[src/rtl/chacha_round_sequencer_if.sv]
// -----------------------------------------------------------------------------
// chacha_round_sequencer_if
//   Bundles the control, quarter-round handshake and feed-forward signals that
//   connect the ChaCha round sequencer to the I/O shell and the QR/adder
//   datapath.
//
//   Signals
//     start      shell -> seq   begin a block (sampled only when idle)
//     abort      shell -> seq   synchronous cancel
//     busy       seq -> shell   block in progress, including the done cycle
//     done       seq -> shell   one-cycle completion pulse
//     qr_valid   seq -> QR      quarter-round request
//     qr_ready   QR -> seq      request accepted this cycle
//     qr_done    QR -> seq      result of the accepted request written back
//     qr_a..qr_d seq -> QR      state word indices for the quarter round
//     add_valid  seq -> adder   feed-forward add of word add_idx this cycle
//     add_idx    seq -> adder   feed-forward word index 0..15
//     dr_cnt     seq -> shell   completed double rounds (status)
//
//   Modports
//     master     sequencer view (drives status, QR request and add controls)
//     slave      environment view (drives start/abort and the QR handshake)
// -----------------------------------------------------------------------------
interface chacha_round_sequencer_if;
   logic       start;
   logic       abort;
   logic       busy;
   logic       done;
   logic       qr_valid;
   logic       qr_ready;
   logic       qr_done;
   logic [3:0] qr_a;
   logic [3:0] qr_b;
   logic [3:0] qr_c;
   logic [3:0] qr_d;
   logic       add_valid;
   logic [3:0] add_idx;
   logic [4:0] dr_cnt;

   modport master (
      input  start, abort, qr_ready, qr_done,
      output busy, done, qr_valid, qr_a, qr_b, qr_c, qr_d,
             add_valid, add_idx, dr_cnt
   );

   modport slave (
      output start, abort, qr_ready, qr_done,
      input  busy, done, qr_valid, qr_a, qr_b, qr_c, qr_d,
             add_valid, add_idx, dr_cnt
   );
endinterface

[src/rtl/chacha_round_sequencer.sv]
// -----------------------------------------------------------------------------
// chacha_round_sequencer
//   Controller for the ChaCha block function. Drives one shared quarter-round
//   unit through the column/diagonal schedule for DOUBLE_ROUNDS double rounds,
//   then steps the feed-forward adder over all 16 state words and pulses done.
//
//   Parameters
//     DOUBLE_ROUNDS  double rounds per block (10 = ChaCha20, 4 = ChaCha8), 1..31
//
//   Ports
//     clk   rising-edge clock
//     rst   asynchronous, active-high reset
//     bus   chacha_round_sequencer_if.master (start/abort in; busy, done,
//           QR request/handshake, feed-forward add and dr_cnt)
//
//   All outputs come straight from flops; the QR indices only change when a
//   new request is loaded, so they stay stable while qr_valid waits for
//   qr_ready.
// -----------------------------------------------------------------------------
module chacha_round_sequencer #(
   parameter int DOUBLE_ROUNDS = 10
) (
   input  logic                            clk,
   input  logic                            rst,
   chacha_round_sequencer_if.master        bus
);

   localparam logic [4:0] DR_LAST = 5'(DOUBLE_ROUNDS);

   typedef enum logic [2:0] {
      S_IDLE,
      S_ISSUE,
      S_WAIT,
      S_ADD,
      S_DONE
   } state_t;

   state_t      state_q, state_d;
   logic [2:0]  step_q, step_d;
   logic [4:0]  dr_q, dr_d;
   logic [3:0]  add_q, add_d;
   logic [15:0] idx_q, idx_d;     // {a, b, c, d} of the current quarter round
   logic        busy_q, done_q, qr_valid_q, add_valid_q;

   // Quarter-round word indices for a schedule step. Steps 0..3 are the
   // columns (a, a+4, a+8, a+12); steps 4..7 are the diagonals, where the
   // b/c/d rows rotate by 1/2/3 positions within their 4-word row.
   function automatic logic [15:0] sched(input logic [2:0] s);
      logic [1:0] rb, rc, rd;
      rb = s[1:0];
      rc = s[1:0];
      rd = s[1:0];
      if (s[2]) begin
         rb = s[1:0] + 2'd1;
         rc = s[1:0] + 2'd2;
         rd = s[1:0] + 2'd3;
      end
      return {2'b00, s[1:0], 2'b01, rb, 2'b10, rc, 2'b11, rd};
   endfunction

   always_comb begin
      // NOTE: every variable gets a default before the case so no path can
      // leave one unassigned, which would otherwise infer a latch.
      state_d = state_q;
      step_d  = step_q;
      dr_d    = dr_q;
      add_d   = add_q;
      idx_d   = idx_q;

      case (state_q)
         S_IDLE: begin
            if (bus.start && !bus.abort) begin
               state_d = S_ISSUE;
               step_d  = 3'd0;
               dr_d    = 5'd0;
               idx_d   = sched(3'd0);
            end
         end

         S_ISSUE: begin
            if (bus.qr_ready) begin
               state_d = S_WAIT;
            end
         end

         // qr_done is only looked at here; the unit never reports completion
         // in the same cycle it accepts a request.
         S_WAIT: begin
            if (bus.qr_done) begin
               step_d = step_q + 3'd1;   // wraps 7 -> 0 at the double-round boundary
               if (step_q == 3'd7) begin
                  dr_d = dr_q + 5'd1;
               end
               if ((step_q == 3'd7) && ((dr_q + 5'd1) == DR_LAST)) begin
                  state_d = S_ADD;
                  add_d   = 4'd0;
               end else begin
                  state_d = S_ISSUE;
                  idx_d   = sched(step_q + 3'd1);
               end
            end
         end

         S_ADD: begin
            if (add_q == 4'd15) begin
               state_d = S_DONE;
            end else begin
               add_d = add_q + 4'd1;
            end
         end

         S_DONE: begin
            state_d = S_IDLE;
         end

         default: begin
            state_d = S_IDLE;
         end
      endcase

      // Abort outranks everything except reset and returns all state to its
      // reset values; in IDLE it has no effect beyond blocking a start.
      if (bus.abort && (state_q != S_IDLE)) begin
         state_d = S_IDLE;
         step_d  = 3'd0;
         dr_d    = 5'd0;
         add_d   = 4'd0;
         idx_d   = 16'd0;
      end
   end

   // Status strobes are decoded from the next state and registered, so each
   // one is valid for exactly the cycles its state is occupied.
   always_ff @(posedge clk or posedge rst) begin
      if (rst) begin
         state_q     <= S_IDLE;
         step_q      <= 3'd0;
         dr_q        <= 5'd0;
         add_q       <= 4'd0;
         idx_q       <= 16'd0;
         busy_q      <= 1'b0;
         done_q      <= 1'b0;
         qr_valid_q  <= 1'b0;
         add_valid_q <= 1'b0;
      end else begin
         // NOTE: non-blocking assignments here so every flop samples the values
         // from before this edge, independent of statement order.
         state_q     <= state_d;
         step_q      <= step_d;
         dr_q        <= dr_d;
         add_q       <= add_d;
         idx_q       <= idx_d;
         busy_q      <= (state_d != S_IDLE);
         done_q      <= (state_d == S_DONE);
         qr_valid_q  <= (state_d == S_ISSUE);
         add_valid_q <= (state_d == S_ADD);
      end
   end

   assign bus.busy      = busy_q;
   assign bus.done      = done_q;
   assign bus.qr_valid  = qr_valid_q;
   assign bus.qr_a      = idx_q[15:12];
   assign bus.qr_b      = idx_q[11:8];
   assign bus.qr_c      = idx_q[7:4];
   assign bus.qr_d      = idx_q[3:0];
   assign bus.add_valid = add_valid_q;
   assign bus.add_idx   = add_q;
   assign bus.dr_cnt    = dr_q;

endmodule

[src/flat_wrapper.sv]
// flat-port wrapper written by rule: the top's interface ports become plain ports
module chacha_round_sequencer_flat 
#(
   parameter int DOUBLE_ROUNDS = 10
)
  (clk, rst, bus_start, bus_abort, bus_qr_ready, bus_qr_done, bus_busy, bus_done, bus_qr_valid, bus_qr_a, bus_qr_b, bus_qr_c, bus_qr_d, bus_add_valid, bus_add_idx, bus_dr_cnt);
  chacha_round_sequencer_if bus_i ();
  input  logic clk;
  input  logic rst;
  input wire logic [$bits(bus_i.start)-1:0] bus_start;
  input wire logic [$bits(bus_i.abort)-1:0] bus_abort;
  input wire logic [$bits(bus_i.qr_ready)-1:0] bus_qr_ready;
  input wire logic [$bits(bus_i.qr_done)-1:0] bus_qr_done;
  output wire logic [$bits(bus_i.busy)-1:0] bus_busy;
  output wire logic [$bits(bus_i.done)-1:0] bus_done;
  output wire logic [$bits(bus_i.qr_valid)-1:0] bus_qr_valid;
  output wire logic [$bits(bus_i.qr_a)-1:0] bus_qr_a;
  output wire logic [$bits(bus_i.qr_b)-1:0] bus_qr_b;
  output wire logic [$bits(bus_i.qr_c)-1:0] bus_qr_c;
  output wire logic [$bits(bus_i.qr_d)-1:0] bus_qr_d;
  output wire logic [$bits(bus_i.add_valid)-1:0] bus_add_valid;
  output wire logic [$bits(bus_i.add_idx)-1:0] bus_add_idx;
  output wire logic [$bits(bus_i.dr_cnt)-1:0] bus_dr_cnt;
  assign bus_i.start = bus_start;
  assign bus_i.abort = bus_abort;
  assign bus_i.qr_ready = bus_qr_ready;
  assign bus_i.qr_done = bus_qr_done;
  assign bus_busy = bus_i.busy;
  assign bus_done = bus_i.done;
  assign bus_qr_valid = bus_i.qr_valid;
  assign bus_qr_a = bus_i.qr_a;
  assign bus_qr_b = bus_i.qr_b;
  assign bus_qr_c = bus_i.qr_c;
  assign bus_qr_d = bus_i.qr_d;
  assign bus_add_valid = bus_i.add_valid;
  assign bus_add_idx = bus_i.add_idx;
  assign bus_dr_cnt = bus_i.dr_cnt;
  chacha_round_sequencer #(.DOUBLE_ROUNDS(DOUBLE_ROUNDS)) u_core (.clk(clk), .rst(rst), .bus(bus_i));
endmodule
[config.mk]
export PLATFORM = ihp-sg13g2
export DESIGN_NAME = chacha_round_sequencer_flat
export DESIGN_NICKNAME = d
export VERILOG_FILES = /design/src/rtl/chacha_round_sequencer_if.sv /design/src/rtl/chacha_round_sequencer.sv /design/src/flat_wrapper.sv
export SDC_FILE = /design/constraint.sdc
export NUM_CORES = 1
export LEC_CHECK = 0
export BUFFER_PORTS_ARGS = -buffer_cell sg13g2_buf_1
export CORE_ASPECT_RATIO = 2
export CORE_MARGIN = 17
export CORE_UTILIZATION = 30
export CTS_CLUSTER_SIZE = 7
export DETAILED_ROUTE_END_ITERATION = 8
export GPL_TIMING_DRIVEN = 0
export PLACE_DENSITY = 0.57
export SYNTH_ARGS = -nofsm -noshare
export SYNTH_HDL_FRONTEND = slang
export SYNTH_SLANG_ARGS = --single-unit
[constraint.sdc]
create_clock -name clk -period 3.09 [get_ports clk]
set_input_delay 0.1545 -clock clk [delete_from_list [all_inputs] [get_ports clk]]
set_output_delay 0.1545 -clock clk [all_outputs]
set_load 0.01 [all_outputs]
==> metrics.txt, run 1 <==
# nets final=234; initial antenna violation count=0; Die Height=168 µm; CP Class=reg -> reg; design area=3110 µm²; max-fanout violation count=0; Yosys top cell by area=dfrbpq_1; register area share after synthesis=45.3%; Post-DP Area=3020 µm²; worst path required time=3170 ps; main flop type after synthesis=dfrbpq_1; XOR/XNOR Fraction of Synth Area=1.61%; Post-CTS Resized=0; reg2reg path depth=7; Cell Area, Synth=2710 µm²; min cycle time layout=1390 ps; Initial DRT Pass Iterations=4; Chip Width=101 µm; Starting Density=30.6%; flops & latches, synth=25; post-synthesis simple-gate area fraction=20.6%; Post-CTS Repair Setup Buffers=0; Tapcells=0; run status=completed; diodes inserted=0; CTS tree=built; worst path arrival time=1470 ps; DR vias/cell=6.04; Metal3 Resource Use GR=4.63%; mux cell area share after synthesis=4.96%; latest clock arrival within the worst-skew pair=190 ps; DP Wirelength=4500 µm; number of global-route vias before repair=1,274; main combinational cell family by area after synthesis=simple AND/OR/NAND/NOR gates; GR Util Metal2=16.1%; Critical Path End Type=flip-flop; Worst-Margin Slew=324 ps; Slew HR=87.1%; combinational power share=23.0%; Hold Crit Depth=2; die area=17,000 µm²; residual DRC count=0; power share of the sequential group=61.0%; Reg clk slew, reported paths=50 ps; placed cells=221; first-pass GRT wire length=8680 µm; hold buffers post-CTS=0; crit path max fanout=8; Storage cell area=1220 µm²; Total Neg Setup Slack=0 ps; Switching Share=24.5%; element type at the critical path start=flip-flop; share of the synthesized area in the top cell type=45.3%; RSZ-0062 raised after global routing=no; fmax=718 MHz; Fin. Hold Viols=0; clock share of power=16.1%; synth top area cells=dfrbpq_1, a21oi_1, o21ai_1; power density cells=273 nW/µm²; multi-input combinational cell area=1200 µm²; H-tree depth=2; Compound-Gate Fraction of Synth Area=17.0%; Cell Rows=35; # fillers=608; final slew viol count=0; Final GP Congestion=0.486; fraction of layout cells with a size suffix above 1=7.42%; max-cap violations=0; Num CTS Buffers=5; io pins=35; Clock Sinks=25; IO Port Bufs=29; yosys warns=1; final wirelength=5580 µm; largest net degree at the start of global routing=9; post-DR wirelength/cell=24.4 µm; GRT Max-Usage Layer=Metal2; Yosys cell types=28; Layout Utilization=35.3%; Final Cycle Share=45.1%; Clock Skew=4.81 ps; via count=1,383; most frequent cell after synthesis=dfrbpq_1; clock root cell=buf_4; Total GRT Usage=4.74%; min-delay worst type=in -> reg; syn avg cell area=15.3 µm²; DRT iter0 DRCs=127; Worst VDD drop=0.00138 V; grt Metal4 use=0%; synthesized instance count=177; Core Area=8830 µm²; Switching Power=0.209 mW; Post-synth top cells=dfrbpq_1, inv_1, a21oi_1, nor2_1, o21ai_1; ANT nets after route=0; endpoints failing setup=0; LEAKAGE=363 nW; Overflow after GRT=0; Non-Filler Instances=229; clock tree buffer depth=2; Area growth, synth to finish=15.1%; P_int=0.641 mW
cell type report:
class | count | share of cell area (%)
clock inverter | 3 | 0.524
tie | 4 | 0.932
clock buffer | 5 | 2.33
timing repair buffer | 41 | 9.56
sequential | 25 | 39.3
inverter | 21 | 3.67
multi-input combinational | 115 | 38.4
buffer | 15 | 5.24
routing by layer:
| metal | wire length, µm | share of wire, % |
|---|---|---|
| Metal3 | 1690 | 30 |
| Metal2 | 3530 | 63 |
| Metal5 | 0 | 0 |
| Metal4 | 365 | 6.5 |
stage by stage:
step	hold WS, ps	worst slack (ps)	power, mW
after floorplan	282	2030	0.653
after global placement	288	1850	0.714
after detailed placement	292	1730	0.723
after CTS	99.6	1710	0.858
after global routing	90.6	1550	0.897
final	105	1700	0.850
power by group through the flow:
stage / Combinational, mW / Clock, mW / Sequential, mW
global placement: 0.183 / 0 / 0.532
detailed placement: 0.198 / 0 / 0.525
finish: 0.195 / 0.137 / 0.518
floorplan: 0.119 / 0 / 0.533
global route: 0.219 / 0.155 / 0.523
CTS: 0.198 / 0.141 / 0.519
critical path: stages, from the launching register on:
cell	delay [ps]
dfrbpq_1	200
buf_8	80
buf_1	150
nand4_1	240
nor4_1	240
o21ai_1	120
buf_4	110
mux2_2	140
path summary, 6_finish.rpt:
check	start	end	slack (ps)
setup / recovery	u_core.step_q[0]$_DFFE_PP0P_	u_core.idx_q[5]$_DFFE_PP0P_	1700
hold / removal	bus_abort	u_core.bus.busy$_DFF_PP0_	110
setup reg to reg	u_core.step_q[0]$_DFFE_PP0P_	u_core.idx_q[5]$_DFFE_PP0P_	1700
hold reg to reg	u_core.idx_q[13]$_DFFE_PP0P_	u_core.idx_q[13]$_DFFE_PP0P_	300
max in group asynchronous	rst	u_core.idx_q[8]$_DFFE_PP0P_	2240
min in group asynchronous	rst	u_core.step_q[0]$_DFFE_PP0P_	320
state kept, by name, summed over array words and instances (netlist names):
signal / cells
u_core.bus.qr_valid: 1
u_core.bus.add_idx: 4
u_core.step_q: 3
u_core.bus.dr_cnt: 5
u_core.bus.busy: 1
u_core.bus.add_valid: 1
u_core.idx_q: 7
u_core.bus.done: 1
u_core.state_q: 2
placed cells by master, fill, tap and decap left out, types with 3 or more instances in the layout:
| master | synthesis | routed |
|---|---|---|
| a21o_1 | 3 | 3 |
| a21oi_1 | 15 | 15 |
| a221oi_1 | 5 | 5 |
| a22oi_1 | 8 | 8 |
| buf_1 | 10 | 51 |
| buf_4 | 3 | 8 |
| dfrbpq_1 | 25 | 25 |
| inv_1 | 21 | 24 |
| mux2_1 | 3 | 3 |
| mux2_2 | 4 | 4 |
| nand2_1 | 7 | 7 |
| nand2b_1 | 4 | 4 |
| nand3_1 | 7 | 7 |
| nand4_1 | 6 | 6 |
| nor2_1 | 15 | 15 |
| nor3_1 | 6 | 6 |
| o21ai_1 | 14 | 14 |
| or2_1 | 5 | 5 |
| tielo | 1 | 4 |
| xnor2_1 | 3 | 3 |
kinds of logic after synthesis:
family / after synthesis
multiplexers: 7
buffers and inverters: 36
AO/OA/AOI/OAI: 45
other: 1
flip-flops: 25
AND/OR/NAND/NOR: 60
XOR/XNOR: 3
No activity file was read; power rests on OpenSTA's default activity.
==> inputs of run 2 (changes only) <==
--- a/config.mk
+++ b/config.mk
@@ -12,7 +12,7 @@
 export CTS_CLUSTER_SIZE = 7
 export DETAILED_ROUTE_END_ITERATION = 8
 export GPL_TIMING_DRIVEN = 0
-export PLACE_DENSITY = 0.57
+export PLACE_DENSITY = 0.59
 export SYNTH_ARGS = -nofsm -noshare
 export SYNTH_HDL_FRONTEND = slang
 export SYNTH_SLANG_ARGS = --single-unit
==> constraint.sdc (replaced) <==
create_clock -name clk -period 1.2 [get_ports clk]
set_input_delay 0.06 -clock clk [delete_from_list [all_inputs] [get_ports clk]]
set_output_delay 0.06 -clock clk [all_outputs]
set_load 0.01 [all_outputs]
==> run 2 against run 1 <==
  * Die area is the same
  * Register-to-register slack lost 1600 ps
  * Sequential share of layout area shrank 1.3 points
  * Clock-buffer cell count is the same
  * Combinational power grew to 2.7 times the previous value
  * Clock power grew to 2.5 times the previous value
  * Routed wire length grew 0.99%
  * Highest routed layer unchanged
==> metrics.txt, run 2 (synthesis results as in run 1) <==
Fin. Hold Viols=0; Overflow after GRT=0; max reg flops=7; Clock Sinks=25; ANT nets after route=0; initial antenna violation count=0; worst path arrival time=1220 ps; element type at the critical path start=flip-flop; Metal2 wire length=3420 µm; H-tree depth=2; critical-path cell list=buf_8 > buf_4 > nor3_2 > mux2_1 > o21ai_1 > buf_4 > mux2_2; first-pass GRT wire length=8700 µm; max-fanout violation count=0; Initial DRT Pass Iterations=4; Crit path top cell by count=buf_4; Final GP Congestion=0.484; Largest Register=u_core.idx_q; clock tree buffer depth=2; Top delay family on crit path=multiplexers; DP Wirelength=4430 µm; Starting Density=30.6%; min-delay worst type=in -> reg; max-cap violations=0; Final Cycle Share=95.0%; post-DR wirelength/cell=24.0 µm; design area=3230 µm²; run status=completed; fmax=877 MHz; number of global-route vias before repair=1,314; Metal3 wire len=1800 µm; Total GRT Usage=4.70%; via count=1,382; reg2reg path depth=7; Clock Skew=5.90 ps; latest clock arrival within the worst-skew pair=190 ps; Num CTS Buffers=5; CP Class=reg -> reg; DR vias/cell=5.88; residual DRC count=0; Core Area=8830 µm²; Chip Width=101 µm; routed wl Metal4=409 µm; Critical Path End Type=flip-flop; LEAKAGE=358 nW; CP max stage delay=190 ps; Setup crit start=u_core.state_q[0]$_DFF_PP0_; worst path required time=1280 ps; worst setup path endpoint=u_core.idx_q[5]$_DFFE_PP0P_; Cell Rows=35; min cycle time layout=1140 ps; diodes inserted=0; DRT iter0 DRCs=144; Die Height=168 µm; commonest non-fill, non-tap cell in the layout=buf_1; Worst-Margin Slew=242 ps; RSZ-0062 raised after global routing=yes; clock root cell=buf_4; die area=17,000 µm²; Total Neg Setup Slack=0 ps; Slew HR=90.4%; CP Depth=7; power density cells=686 nW/µm²; endpoints failing setup=0; Reg clk slew, reported paths=50 ps; Area growth, synth to finish=19.5%; Buf+Inv Stages, Crit Path=3; final slew viol count=0; R2R Setup Slk=60 ps; Max stage delay cell, worst path=dfrbpq_1; crit path max fanout=8; fraction of layout cells with a size suffix above 1=14.0%; reg2reg end=u_core.idx_q[5]$_DFFE_PP0P_; Tapcells=0; # nets final=240; CTS tree=built; hold_ws=131 ps; RR Startpoint=u_core.state_q[0]$_DFF_PP0_; most frequent cells in the layout=buf_1, inv_1, dfrbpq_1; Post-DP Area=3020 µm²; IO Port Bufs=29; largest net degree at the start of global routing=9; # fillers=604; io pins=35; Worst VDD drop=0.00367 V; final wirelength=5640 µm
## run 2: timing repair
| item | in CTS | in global routing |
|---|---|---|
| setup buffers | 4 | 3 |
| hold buffers | 0 | 0 |
| cloned | 0 | 0 |
| resized for setup | 9 | 12 |
| setup endpoints to repair | 22 | 20 |
| pin swaps | 1 | 4 |
## run 2: metal layers
metal	part of all wire [%]	GRT usage, %
Metal2	61	15.6
Metal3	32	4.84
Metal5	0	0
Metal4	7.3	0
## run 2: area by class of cell
cell class	count	area, µm²	share of cell area [%]
tie	4	29.0	0.898
sequential	25	1230	38.1
clock buffer	5	72.6	2.25
timing repair buffer	48	385	11.9
inverter	21	114	3.54
clock inverter	3	16.3	0.505
multi-input combinational	115	1240	38.5
buffer	14	140	4.32
## run 2: tightest hold or removal path: cells and delay by family
| family | cells | cell delay [ps] |
|---|---|---|
| buffers and inverters | 1 | 70 |
| AO/OA/AOI/OAI | 2 | 120 |
| AND/OR/NAND/NOR | 1 | 40 |
## run 2: where the power goes
group          internal (mW)  switching (mW)
clock                  0.162           0.182
combinational          0.229           0.304
sequential              1.28          0.0607
total                   1.67           0.546
## run 2: worst min path at each step
stage	from	endpoint	slack (ps)	cells after the start
6_report	bus_abort	u_core.step_q[1]$_DFFE_PP0P_	130	4
2_1_floorplan	bus_qr_done	u_core.bus.qr_valid$_DFF_PP0_	190	2
3_3_place_gp	bus_abort	u_core.bus.busy$_DFF_PP0_	250	2
3_5_place_dp	u_core.idx_q[13]$_DFFE_PP0P_	u_core.idx_q[13]$_DFFE_PP0P_	290	2
4_1_cts	bus_abort	u_core.step_q[1]$_DFFE_PP0P_	130	4
5_1_grt	bus_abort	u_core.step_q[1]$_DFFE_PP0P_	140	4
## run 2: per-stage QoR
step | std cells | power, mW | util [%] | worst slack [ps]
after floorplan | 180 | 1.68 | - | 137
after global placement | 209 | 1.84 | 33.3 | -37.0
after detailed placement | 221 | 1.86 | 34.3 | -157
after CTS | 233 | 2.23 | 36.1 | 2.36
after global routing | 235 | 2.33 | 36.6 | -17.1
final | 235 | 2.22 | 36.6 | 60.1
==> inputs of run 3 (changes only) <==
--- a/config.mk
+++ b/config.mk
@@ -9,6 +9,7 @@
 export CORE_ASPECT_RATIO = 2
 export CORE_MARGIN = 17
 export CORE_UTILIZATION = 30
+export CTS_BUF_LIST = sg13g2_buf_16
 export CTS_CLUSTER_SIZE = 7
 export DETAILED_ROUTE_END_ITERATION = 8
 export GPL_TIMING_DRIVEN = 0
==> run 3 against run 2 <==
  * Non-clock buffer count fell by 1
  * Clock-buffer cell count is the same
  * Global-route usage unchanged
  * Via count up 0.87%
  * Utilization up 1.7 points
  * Routed wire length increased by 0.90%
  * Final area increased by 4.5%
  * Sequential share of layout area shrank 1.7 points
  * Maximum frequency increased by 0.35%
  * Critical path depth unchanged
==> metrics.txt, run 3 (synthesis results as in run 1) <==
power share of the sequential group=49.2%; Total GRT Usage=4.70%; critical-path cell list=buf_8 > buf_4 > nor3_2 > mux2_1 > o21ai_1 > buf_4 > mux2_2; residual DRC count=0; Final Cycle Share=94.7%; power density cells=811 nW/µm²; largest net degree at the start of global routing=9; max-cap violations=0; first-pass GRT wire length=8680 µm; DR vias/cell=5.96; H-tree depth=2; hold_ws=195 ps; Placement Setup Slack=-157 ps; most frequent cells in the layout=buf_1, inv_1, dfrbpq_1; max-fanout violation count=0; combinational power share=19.4%; Core Area=8830 µm²; clock tree buffer depth=2; Hold Crit Depth=4; final wirelength=5690 µm; hold buffers post-CTS=0; worst path required time=1210 ps; CP Class=reg -> reg; DP Wirelength=4430 µm; io pins=35; LEAKAGE=355 nW; run status=completed; clock root cell=buf_16; # nets final=239; min cycle time layout=1140 ps; diodes inserted=0; Die Height=168 µm; crit path max fanout=8; Post-DP Area=3020 µm²; post-DR wirelength/cell=24.3 µm; element type at the critical path start=flip-flop; Worst-Margin Slew=233 ps; Layout Utilization=38.3%; CTS tree=built; Switching Power=0.612 mW; Area growth, synth to finish=24.9%; CP max stage delay=190 ps; endpoints failing setup=0; reg2reg path depth=7; Worst VDD drop=0.00369 V; P_int=2.13 mW; worst path arrival time=1150 ps; Fin. Hold Viols=0; die area=17,000 µm²; initial antenna violation count=0; Num CTS Buffers=5; Clock Sinks=25; Setup crit start=u_core.state_q[0]$_DFF_PP0_; IO Port Bufs=29; Reg clk slew, reported paths=20 ps; Critical Path End Type=flip-flop; RR Startpoint=u_core.state_q[0]$_DFF_PP0_; Cell Rows=35; Overflow after GRT=0; Initial DRT Pass Iterations=4; design area=3380 µm²; Tapcells=0; Max stage delay cell, worst path=mux2_1; clock share of power=31.4%; number of global-route vias before repair=1,310; R2R Setup Slk=60 ps; latest clock arrival within the worst-skew pair=130 ps; DRT iter0 DRCs=121; fin worst setup slack=64.0 ps; Switching Share=22.3%; fraction of layout cells with a size suffix above 1=14.1%; Final GP Congestion=0.484; Largest Register=u_core.idx_q; commonest non-fill, non-tap cell in the layout=buf_1; Hold Crit Start=bus_abort; Total Neg Setup Slack=0 ps; min-delay worst type=in -> reg; ANT nets after route=0; Crit path top cell by count=buf_4; max reg flops=7; via count=1,394; Clock Skew=0.921 ps; Starting Density=30.6%; final slew viol count=0; Slew HR=90.7%; # fillers=588; Chip Width=101 µm; fmax=880 MHz
[run 3: changes by cell type in the layout (fill, tap and decap cells not counted)]
cell and delta:
buf_1 -1, buf_4 -5, buf_16 +5
[run 3: path summary, 6_finish.rpt]
kind | to
min reg2reg | u_core.idx_q[13]$_DFFE_PP0P_
max | u_core.idx_q[5]$_DFFE_PP0P_
max reg2reg | u_core.idx_q[5]$_DFFE_PP0P_
min | u_core.step_q[1]$_DFFE_PP0P_
max in group asynchronous | u_core.state_q[1]$_DFF_PP0_
min in group asynchronous | u_core.step_q[2]$_DFFE_PP0P_
[run 3: power by group through the flow]
stage               clock network [mW]  registers (mW)  logic (mW)
floorplan                            0            1.37       0.307
detailed placement                   0            1.35       0.505
CTS                              0.878            1.34       0.526
global placement                     0            1.37       0.469
global route                     0.903            1.36       0.589
finish                           0.862            1.35       0.532
[run 3: timing repair]
| action | 4_1_cts | 5_1_grt |
|---|---|---|
| cloned | 0 | 0 |
| setup endpoints to repair | 22 | 22 |
| pin swaps | 1 | 4 |
| resized for setup | 8 | 13 |
| setup buffers | 4 | 2 |
[run 3: critical path: cells and delay by family, from the launching register on]
family          cells  cell delay (ps)
buf+inv             3              290
compound gates      1               50
flops               1              170
simple gates        1              130
mux                 2              370
[run 3: metal layers]
metal	up-vias	routed length (µm)	global-route usage (%)
Metal5	-	0	0
Metal2	612	3650	15.6
Metal1	742	-	-
Metal4	0	191	0
Metal3	40	1850	4.88
[run 3: stage by stage]
stage / total power, mW / std cells
floorplan: 1.68 / 180
detailed placement: 1.86 / 221
global placement: 1.84 / 209
finish: 2.74 / 234
global route: 2.85 / 234
CTS: 2.75 / 233
[run 3: layout make-up]
type | count | area (µm²) | share of cell area, %
clock buffer | 5 | 227 | 6.71
timing repair buffer | 47 | 377 | 11.2
sequential | 25 | 1230 | 36.4
buffer | 14 | 140 | 4.14
inverter | 21 | 114 | 3.38
multi-input combinational | 115 | 1240 | 36.8
clock inverter | 3 | 16.3 | 0.483
tie | 4 | 29.0 | 0.859
